File: config.mk
export PLATFORM = ihp-sg13g2
export DESIGN_NAME = mem_port_arbiter
export DESIGN_NICKNAME = d
export VERILOG_FILES = /design/src/rtl/mem_port_arbiter.sv
export SDC_FILE = /design/constraint.sdc
export NUM_CORES = 1
export LEC_CHECK = 0
export BUFFER_PORTS_ARGS = -buffer_cell sg13g2_buf_2
export CAP_MARGIN = 20
export CORE_UTILIZATION = 49
export DETAILED_ROUTE_END_ITERATION = 12
export PLACE_DENSITY = 0.81
export SYNTH_ARGS = -nofsm -noshare
export SYNTH_HDL_FRONTEND = slang
export SYNTH_SLANG_ARGS = --single-unit
export TNS_END_PERCENT = 100
File: constraint.sdc
create_clock -name clk -period 1.4 [get_ports clk]
set_input_delay 0.14 -clock clk [delete_from_list [all_inputs] [get_ports clk]]
set_output_delay 0.14 -clock clk [all_outputs]
set_load 0.005 [all_outputs]
File: src/rtl/mem_port_arbiter.sv
// Arbiter sharing one memory port between fetch (IF) and data (DM) stages.
// One transaction in flight, fixed latency, DM priority with IF starvation guard.
module mem_port_arbiter #(
  parameter int ADDR_W     = 10,
  parameter int DATA_W     = 32,
  parameter int MEM_LAT    = 2,
  parameter int STARVE_MAX = 3
) (
  input  logic              clk,
  input  logic              rst,
  input  logic              if_req,
  input  logic [ADDR_W-1:0] if_addr,
  input  logic              if_flush,
  output logic              if_done,
  output logic [DATA_W-1:0] if_rdata,
  input  logic              dm_req,
  input  logic              dm_we,
  input  logic [ADDR_W-1:0] dm_addr,
  input  logic [DATA_W-1:0] dm_wdata,
  output logic              dm_done,
  output logic [DATA_W-1:0] dm_rdata,
  output logic              mem_en,
  output logic              mem_we,
  output logic [ADDR_W-1:0] mem_addr,
  output logic [DATA_W-1:0] mem_wdata,
  input  logic [DATA_W-1:0] mem_rdata,
  output logic              stall_if,
  output logic              stall_mem
);

  typedef enum logic [1:0] {IDLE, BUSY, DONE} state_t;

  localparam logic [3:0] LAT_M1 = 4'(MEM_LAT - 1);
  localparam logic [3:0] S_MAX  = 4'(STARVE_MAX);

  state_t            state;
  logic [3:0]        cnt;
  logic [3:0]        starve;
  logic              owner_dm;
  logic              owner_we;
  logic              killed;
  logic [DATA_W-1:0] if_q;
  logic [DATA_W-1:0] dm_q;

  logic if_cand;
  logic grant;
  logic pick_if;
  logic dm_win;

  // A flushed fetch does not compete for the port this cycle.
  assign if_cand = if_req & ~if_flush;
  assign grant   = ~rst & (state == IDLE) & (if_cand | dm_req);
  assign pick_if = if_cand & (~dm_req | (starve == S_MAX));
  assign dm_win  = grant & ~pick_if;

  assign mem_en    = grant;
  assign mem_we    = dm_win & dm_we;
  assign mem_addr  = !grant ? '0 : (pick_if ? if_addr : dm_addr);
  assign mem_wdata = dm_win ? dm_wdata : '0;

  assign if_done = ~rst & (state == DONE) & ~owner_dm
                 & ~killed & ~if_flush;
  assign dm_done = ~rst & (state == DONE) & owner_dm;

  assign if_rdata = if_done ? mem_rdata : if_q;
  assign dm_rdata = (dm_done & ~owner_we) ? mem_rdata : dm_q;

  assign stall_if  = ~rst & if_req & ~if_done;
  assign stall_mem = ~rst & dm_req & ~dm_done;

  always_ff @(posedge clk) begin
    if (rst) begin
      state    <= IDLE;
      cnt      <= '0;
      starve   <= '0;
      owner_dm <= 1'b0;
      owner_we <= 1'b0;
      killed   <= 1'b0;
      if_q     <= '0;
      dm_q     <= '0;
    end else begin
      unique case (state)
        IDLE: begin
          if (grant) begin
            owner_dm <= ~pick_if;
            owner_we <= dm_win & dm_we;
            killed   <= 1'b0;
            cnt      <= LAT_M1;
            state    <= (MEM_LAT == 1) ? DONE : BUSY;
          end
          if (grant && pick_if)
            starve <= '0;
          else if (!if_req)
            starve <= '0;
          else if (dm_win && if_cand && starve != S_MAX)
            starve <= starve + 4'd1;
        end
        BUSY: begin
          cnt <= cnt - 4'd1;
          if (cnt == 4'd1)
            state <= DONE;
          if (!owner_dm && if_flush)
            killed <= 1'b1;
        end
        DONE: begin
          state <= IDLE;
          if (if_done)
            if_q <= mem_rdata;
          if (dm_done && !owner_we)
            dm_q <= mem_rdata;
        end
        default: state <= IDLE;
      endcase
    end
  end

endmodule

==> results of run 1 <==
==> layout by cell type, fill, tap and decap left out, types with 3 or more instances in the layout <==
cell             count
sg13g2_mux2_1       34
sg13g2_and2_1       34
sg13g2_buf_1        62
sg13g2_o21ai_1       6
sg13g2_nand2_1       5
sg13g2_mux2_2       30
sg13g2_a21o_1       12
sg13g2_nor2_1        7
sg13g2_buf_16       12
sg13g2_dfrbpq_1     72
sg13g2_buf_2       206
sg13g2_buf_8        30
sg13g2_nor3_2        5
sg13g2_nor3_1       15
sg13g2_inv_1        21
sg13g2_dfrbpq_2      5
sg13g2_tiehi        77
sg13g2_nor2b_1      68
sg13g2_a21oi_1       8
sg13g2_or2_1         3
sg13g2_nand3_1       4
sg13g2_a22oi_1       3
==> power groups by stage <==
stage               registers, W  logic (W)  clock network (W)
global route             0.00309   0.000683            0.00154
finish                   0.00309   0.000628            0.00143
floorplan                0.00311   0.000255                  0
detailed placement       0.00312   0.000473                  0
CTS                      0.00309   0.000567            0.00145
global placement         0.00311   0.000460                  0
==> worst reg2reg max path, stage delays in order (launching register included) <==
cell and delay, ns:
sg13g2_dfrbpq_2 0.19, sg13g2_nand2b_2 0.11, sg13g2_or4_1 0.27, sg13g2_buf_8 0.13
sg13g2_buf_16 0.08, sg13g2_mux2_1 0.14, sg13g2_buf_1 0.07, sg13g2_buf_1 0.07
sg13g2_nor2b_1 0.09
==> metal layers <==
layer | vias up | share of wire [%]
Metal1 | 1952 | -
Metal4 | 0 | 2.3
Metal3 | 79 | 37
Metal2 | 1664 | 60
Metal5 | - | 0
==> kinds of logic (layout without fill, tap and decap cells) <==
logic type                Yosys count  after routing  synth area share [%]
DFF                                77             77                  52.9
AOI/OAI and AO/OA                  31             31                  4.70
and+or+nand+nor                   155            155                  20.0
other                               1             77                 0.102
buffers and inverters              41            334                  5.09
muxes                              64             64                  17.0
xor gates and xnor gates            1              1                 0.204
==> cell usage after synthesis (all sizes together) (3+ instances only) <==
master	number	share of area [%]
a21o	12	2.1
a21oi	9	1.1
a22oi	3	0.46
and2	35	4.5
buf	23	3.7
dfrbpq	77	53
inv	18	1.4
mux2	64	17
nand2	5	0.51
nand2b	4	0.59
nand3	4	0.51
nor2	8	0.81
nor2b	68	8.6
nor3	20	2.6
o21ai	6	0.76
or2	3	0.38
==> worst min path at each step <==
stage | startpoint | end | slack (ns)
finish | if_flush | starve[0] | 0.08
global route | mem_rdata[13] | if_q[13] | 0.07
CTS | dm_we | owner_we | 0.009
detailed placement | starve[3] | starve[3] | 0.31
global placement | starve[3] | starve[3] | 0.30
floorplan | dm_we | owner_we | 0.26
==> stage by stage <==
stage / setup slack (ns) / hold slack [ns] / cells
finish: -0.0995 / 0.0754 / 739
floorplan: 0.305 / 0.262 / 446
detailed placement: 0.0903 / 0.310 / 659
global route: -0.173 / 0.0717 / 739
global placement: 0.104 / 0.297 / 659
CTS: -0.135 / 0.00859 / 718
==> registers in the layout, indices dropped and copies added, names as in the netlist <==
name / flops
cnt: 4
if_q: 32
killed: 1
state: 2
owner_we: 1
dm_q: 32
owner_dm: 1
starve: 4
==> area by class of cell <==
class,count,share of cell area (%)
flip-flops and latches,77,34.0
repair buffers,296,29.0
multi-input cells,251,27.3
tie cells,77,5.03
clock buffers,17,3.53
inverters,18,0.882
clock inverters,3,0.147
==> repair_timing <==
item,4_1_cts,5_1_grt
hold buffers,1,0
pin swaps,32,20
endpoints found under the setup margin,101,109
gates resized for setup,61,19
setup buffers,38,25
endpoints found under the hold margin,1,0
==> flow_summary.rst, run 1 <==
.. list-table::
   :header-rows: 1

   * - Metric
     - Value
   * - Final hold vios
     - 0
   * - Number of buffer and inverter instances along the worst setup path
     - 4
   * - Startpoint type of the worst setup path
     - register
   * - Dominant synthesized flop cell
     - sg13g2_dfrbpq_1
   * - Worst setup path endpoint
     - dm_rdata[18]
   * - Metal4 layer wire length in the routed design
     - 428 um
   * - Buffer cell driving the clock tree root
     - sg13g2_buf_4
   * - Count of endpoints failing setup in the final report
     - 106
   * - Element type at the critical path end
     - output port
   * - Outcome
     - complete, but fails checks
   * - Count of vias placed by the detailed router
     - 3695
   * - Number of buffers added on ports
     - 201
   * - Worst hold stages
     - 4
   * - Leak
     - 286 nW
   * - Violations in the final reports
     - max-fanout violations, negative setup slack
   * - Metal4 routing resource usage after global routing
     - 0.0566%
   * - Ratio of total power to cell area
     - 463 nW/um2
   * - Max stage delay cell, worst path
     - sg13g2_dfrbpq_2
   * - Fin Clk Skew
     - 0.00292 ns
   * - Total power after layout
     - 0.00514 W
   * - CP Max Fanout
     - 8
   * - Max-fanout violation count
     - 1
   * - Routed wirelength normalized by instance count
     - 24.7 um
   * - Maximum resistive drop on vdd
     - 5.67 mV
   * - Crit path max-delay family
     - buffers and inverters
   * - Tot GR Track Use
     - 9.99%
   * - Timing startpoint of the critical path
     - state[0]
   * - Final Routed Wirelength
     - 18200 um
   * - Critical path, cell by cell
     - nand2b_2, buf_2, nor3_2, buf_8, buf_16, mux2_2, buf_2
   * - Worst Path Arrival
     - 1.36 ns
   * - Die outline height
     - 156 um
   * - Clock network fraction of design power
     - 27.7%
   * - Sum of net half-perimeters after detailed placement
     - 14300 um
   * - Setup repair after global routing missed its margin
     - yes
   * - Number of standard cells after synthesis
     - 370
   * - Endpoint of the most critical register-to-register path
     - if_q[30]
   * - Max clock buf depth
     - 2
   * - Metal3 Track Usage GR
     - 13.9%
   * - Utilization after layout
     - 79.0%
   * - Net switching fraction of the power
     - 16.8%
   * - Placeable core area
     - 14100 um2
   * - Post-Syn Area per Cell
     - 19.3 um2
   * - Worst Path Required
     - 1.26 ns
   * - Clk sinks
     - 77
   * - Via count of the first global-routing pass
     - 3828
   * - GR Metal2 Demand/Resource
     - 27.7%
   * - Iteration-0 DRC count of the detailed router
     - 250
   * - Routed vias/inst
     - 5.00
   * - Most Used Layer, Global Route
     - Metal2
   * - Share of the clock period used by the worst path
     - 107%
   * - Number of max-slew violations in the final report
     - 0
   * - Flip-flop and latch count after synthesis
     - 77
   * - Clock transition at the registers of the reported paths
     - 0.03 ns
   * - DP Area
     - 9540 um2
   * - Syn Std Cell Area
     - 7130 um2
   * - CTS Buf Count
     - 17
   * - Clock period minus final worst setup slack
     - 1.50 ns
   * - First-pass GRT wire length
     - 27000 um
   * - Die area
     - 24200 um2
   * - Std-Cell Rows
     - 31
   * - Classification of the worst-slack hold path
     - primary input to register
   * - Cell variety after synth
     - 30
   * - Residual antenna-violating net count after detailed routing
     - 0
   * - Length of routed Metal3 wiring
     - 6790 um
   * - Worst relative slew slack
     - 86.6%
   * - Total internal power
     - 0.00428 W
   * - Wl on Metal2
     - 11000 um
   * - P_sw
     - 0.000865 W
   * - Sum of negative setup slack
     - -7.30 ns
   * - Area of all sequential standard cells
     - 3780 um2
   * - Synth-to-Final Area Change
     - 55.7%
   * - Antenna Cells
     - 0
   * - Maximum clock rate
     - 667 MHz
   * - Post-route setup slack
     - -0.0995 ns
   * - Placer's final routability congestion estimate
     - 0.543
   * - Filler cell count
     - 556
   * - Remaining DRCs
     - 0
   * - Register-to-Register Path Depth
     - 8
   * - Clock tree from TritonCTS
     - done
   * - Max cap viols
     - 0
   * - Deepest level of the CTS H-tree
     - 4
   * - Delay contributed by the slowest stage of the critical path
     - 0.19 ns
   * - Die span in x
     - 156 um
   * - Residual overflow from global routing
     - 0
   * - Slew @ Worst Pin
     - 0.336 ns
   * - Combinational power share
     - 12.2%
   * - Startpoint of the worst-slack reg-to-reg timing path
     - state[0]
   * - Post-route design area
     - 11100 um2
   * - Startpoint-to-endpoint class of the critical path
     - register to output port
   * - Initial cell density of the core
     - 50.7%
   * - Area of the multi-input gates
     - 3040 um2
   * - Antenna violations before repair
     - 0
   * - Tapcells
     - 0
   * - Sequential group share of total power
     - 60.1%
   * - Logic depth of the worst setup path including buffers
     - 7
   * - Register-to-Register Setup Slack
     - 0.13 ns
   * - Count of warnings emitted by yosys
     - 1
   * - Count of boundary I/O pins
     - 202
   * - Number of nets in the layout
     - 828
   * - Clock latency at the later pin of the worst-skew pair
     - 0.33 ns
   * - Maximum number of pins on one net before global-route repair
     - 17
   * - Share of layout cells above drive strength 1
     - 39.9%
   * - CP most frequent cell
     - sg13g2_buf_2
   * - Pre-antenna DRT Iters
     - 4
   * - Share of the yosys chip area belonging to registers
     - 52.9%
(Power assumes the default switching activity.)
==> inputs of run 2 (changes only) <==
Settings changed: SETUP_SLACK_MARGIN set to 0.3.
==> run 2 against run 1 <==
The run still ends with max-fanout violations, negative setup slack unresolved. Clock power barely moved. Flip-flop and latch count did not move. Sequential power barely moved. Clock skew grew 0.00069 ns. Critical path depth increased by 4. Wire length is 4.1% higher. Register-to-register slack got worse by 0.05 ns. Via count is 1.1% higher.
==> flow_summary.rst, run 2 (synthesis results as in run 1) <==
.. list-table::
   :header-rows: 1

   * - Metric
     - Value
   * - Outcome
     - complete, but fails checks (unchanged)
   * - Violations in the final reports
     - max-fanout violations, negative setup slack (unchanged)
   * - Tapcells
     - 0 (unchanged)
   * - Post-route setup slack
     - -0.144 ns (was -0.0995 ns)
   * - Pre-antenna DRT Iters
     - 4 (unchanged)
   * - Residual antenna-violating net count after detailed routing
     - 0 (unchanged)
   * - Final hold vios
     - 0 (unchanged)
   * - Remaining DRCs
     - 0 (unchanged)
   * - Die span in x
     - 156 um (unchanged)
   * - Leading cell type in the layout, fill and taps excluded
     - sg13g2_buf_2 (unchanged)
   * - Number of nets in the layout
     - 843 (was 828)
   * - Initial cell density of the core
     - 50.7% (unchanged)
   * - CTS Buf Count
     - 17 (unchanged)
   * - Worst relative slew slack
     - 91.6% (was 86.6%)
   * - Deepest level of the CTS H-tree
     - 4 (unchanged)
   * - Placeable core area
     - 14100 um2 (unchanged)
   * - Setup slack after placement
     - 0.0903 ns (unchanged)
   * - Hold_ws
     - 0.0756 ns (was 0.0754 ns)
   * - Residual overflow from global routing
     - 0 (unchanged)
   * - Delay contributed by the slowest stage of the critical path
     - 0.20 ns (was 0.19 ns)
   * - Largest registers
     - dm_q (32), if_q (32) (unchanged)
   * - Die area
     - 24200 um2 (unchanged)
   * - Maximum number of pins on one net before global-route repair
     - 17 (unchanged)
   * - Classification of the worst-slack hold path
     - primary input to register (unchanged)
   * - Number of max-slew violations in the final report
     - 0 (unchanged)
   * - Share of layout cells above drive strength 1
     - 44.6% (was 39.9%)
   * - Count of vias placed by the detailed router
     - 3735 (was 3695)
   * - Routed vias/inst
     - 4.95 (was 5.00)
   * - Count of endpoints failing setup in the final report
     - 91 (was 106)
   * - Most used cells in the layout excluding fill and tap cells
     - sg13g2_buf_2, sg13g2_tiehi, sg13g2_dfrbpq_1 (unchanged)
   * - Clock period minus final worst setup slack
     - 1.54 ns (was 1.50 ns)
   * - Buffer cell driving the clock tree root
     - sg13g2_buf_4 (unchanged)
   * - Final Routed Wirelength
     - 19000 um (was 18200 um)
   * - Max stage delay cell, worst path
     - sg13g2_dfrbpq_2 (unchanged)
   * - Tot GR Track Use
     - 10.1% (was 9.99%)
   * - CP most frequent cell
     - sg13g2_buf_1 (was sg13g2_buf_2)
   * - Leak
     - 275 nW (was 286 nW)
   * - Startpoint-to-endpoint class of the critical path
     - register to output port (unchanged)
   * - Element type at the critical path end
     - output port (unchanged)
   * - Clock tree from TritonCTS
     - done (unchanged)
   * - Filler cell count
     - 513 (was 556)
   * - Antenna violations before repair
     - 0 (unchanged)
   * - Std-Cell Rows
     - 31 (unchanged)
   * - Clock transition at the registers of the reported paths
     - 0.03 ns (about the same)
   * - Clk sinks
     - 77 (unchanged)
   * - Number of buffers added on ports
     - 201 (unchanged)
   * - Worst Path Required
     - 1.26 ns (about the same)
   * - Sum of net half-perimeters after detailed placement
     - 14300 um (unchanged)
   * - Max clock buf depth
     - 2 (unchanged)
   * - Maximum resistive drop on vdd
     - 5.41 mV (was 5.67 mV)
   * - First-pass GRT wire length
     - 27300 um (was 27000 um)
   * - Area of all sequential standard cells
     - 3780 um2 (unchanged)
   * - Post-route design area
     - 11500 um2 (was 11100 um2)
   * - Startpoint type of the worst setup path
     - register (unchanged)
   * - Iteration-0 DRC count of the detailed router
     - 188 (was 250)
   * - Synth-to-Final Area Change
     - 60.6% (was 55.7%)
   * - Area of the multi-input gates
     - 3190 um2 (was 3040 um2)
   * - CP Max Fanout
     - 4 (was 8)
   * - Routed wirelength normalized by instance count
     - 25.2 um (was 24.7 um)
   * - DP Area
     - 9540 um2 (unchanged)
   * - Maximum clock rate
     - 647 MHz (was 667 MHz)
   * - Clock latency at the later pin of the worst-skew pair
     - 0.33 ns (about the same)
   * - Count of boundary I/O pins
     - 202 (unchanged)
   * - Via count of the first global-routing pass
     - 3834 (was 3828)
   * - Critical path, cell by cell
     - buf_2, nor3_2, and2_1, buf_1, buf_1, buf_1, buf_1, buf_2, nand3_1, inv_1, buf_2 (was nand2b_2, buf_2, nor3_2, buf_8, buf_16, mux2_2, buf_2)
   * - Share of the clock period used by the worst path
     - 110% (was 107%)
   * - Slew @ Worst Pin
     - 0.209 ns (was 0.336 ns)
   * - Ratio of total power to cell area
     - 452 nW/um2 (was 463 nW/um2)
   * - Fin Clk Skew
     - 0.00362 ns (was 0.00292 ns)
   * - Worst Path Arrival
     - 1.40 ns (was 1.36 ns)
   * - Total power after layout
     - 0.00517 W (was 0.00514 W)
   * - Setup repair after global routing missed its margin
     - yes (unchanged)
   * - Max-fanout violation count
     - 1 (unchanged)
   * - Antenna Cells
     - 0 (unchanged)
   * - Die outline height
     - 156 um (unchanged)
   * - Placer's final routability congestion estimate
     - 0.543 (unchanged)
   * - Max cap viols
     - 0 (unchanged)
[run 2: cell types whose count changed in the layout (fill, tap and decap cells not counted), moves of 2 or more]
cell	previous run	this run
sg13g2_nor2b_1	68	50
sg13g2_nor2b_2	0	18
sg13g2_nor3_1	15	4
sg13g2_nor3_2	5	16
sg13g2_buf_1	62	68
sg13g2_buf_2	206	212
sg13g2_buf_8	30	32
[run 2: worst max-delay path: cells and delay by family (launching register included)]
kind / cells / cell delay, ns
flip-flops: 1 / 0.20
buffers and inverters: 8 / 0.57
AND/OR/NAND/NOR: 3 / 0.31
[run 2: stage by stage]
| stage | util [%] | cells | setup TNS (ns) |
|---|---|---|---|
| finish | 81.4 | 754 | -5.82 |
| CTS | 78.4 | 725 | -5.93 |
| floorplan | - | 446 | 0 |
| global route | 81.4 | 754 | -14.28 |
| detailed placement | 67.8 | 659 | 0 |
| global placement | 67.8 | 659 | 0 |
[run 2: final timing paths]
| path | start | end | slack (ns) | cells past startpoint |
|---|---|---|---|---|
| worst min-delay path | if_flush | starve[0] | 0.08 | 4 |
| worst max register to register | state[0] | if_q[30] | 0.08 | 8 |
| worst min register to register | cnt[2] | cnt[2] | 0.32 | 2 |
| worst max-delay path | state[0] | mem_we | -0.14 | 11 |
[run 2: what timing repair did]
action,in CTS,in global routing
setup buffers,45,29
hold buffers,1,0
hold endpoints to repair,1,0
gates resized for setup,82,39
pin swaps,44,16
endpoints found under the setup margin,169,164
[run 2: power by group]
| group | switching, W | internal, W |
|---|---|---|
| registers | 0.0000292 | 0.00306 |
| logic | 0.000293 | 0.000367 |
| clock network | 0.000556 | 0.000866 |
| total | 0.000879 | 0.00429 |
[run 2: cell type report]
type	instances	area share [%]
flip-flops and latches	77	33.0
repair buffers	311	29.8
multi-input cells	251	27.9
tie cells	77	4.88
clock buffers	17	3.42
inverters	18	0.871
clock inverters	3	0.143
[run 2: metal layers]
metal | vias up | GRT usage (%) | routed length [um]
Metal1 | 1986 | - | -
Metal2 | 1684 | 27.9 | 11500
Metal3 | 65 | 14.0 | 6990
Metal4 | 0 | 0 | 486
Metal5 | - | 0 | 0
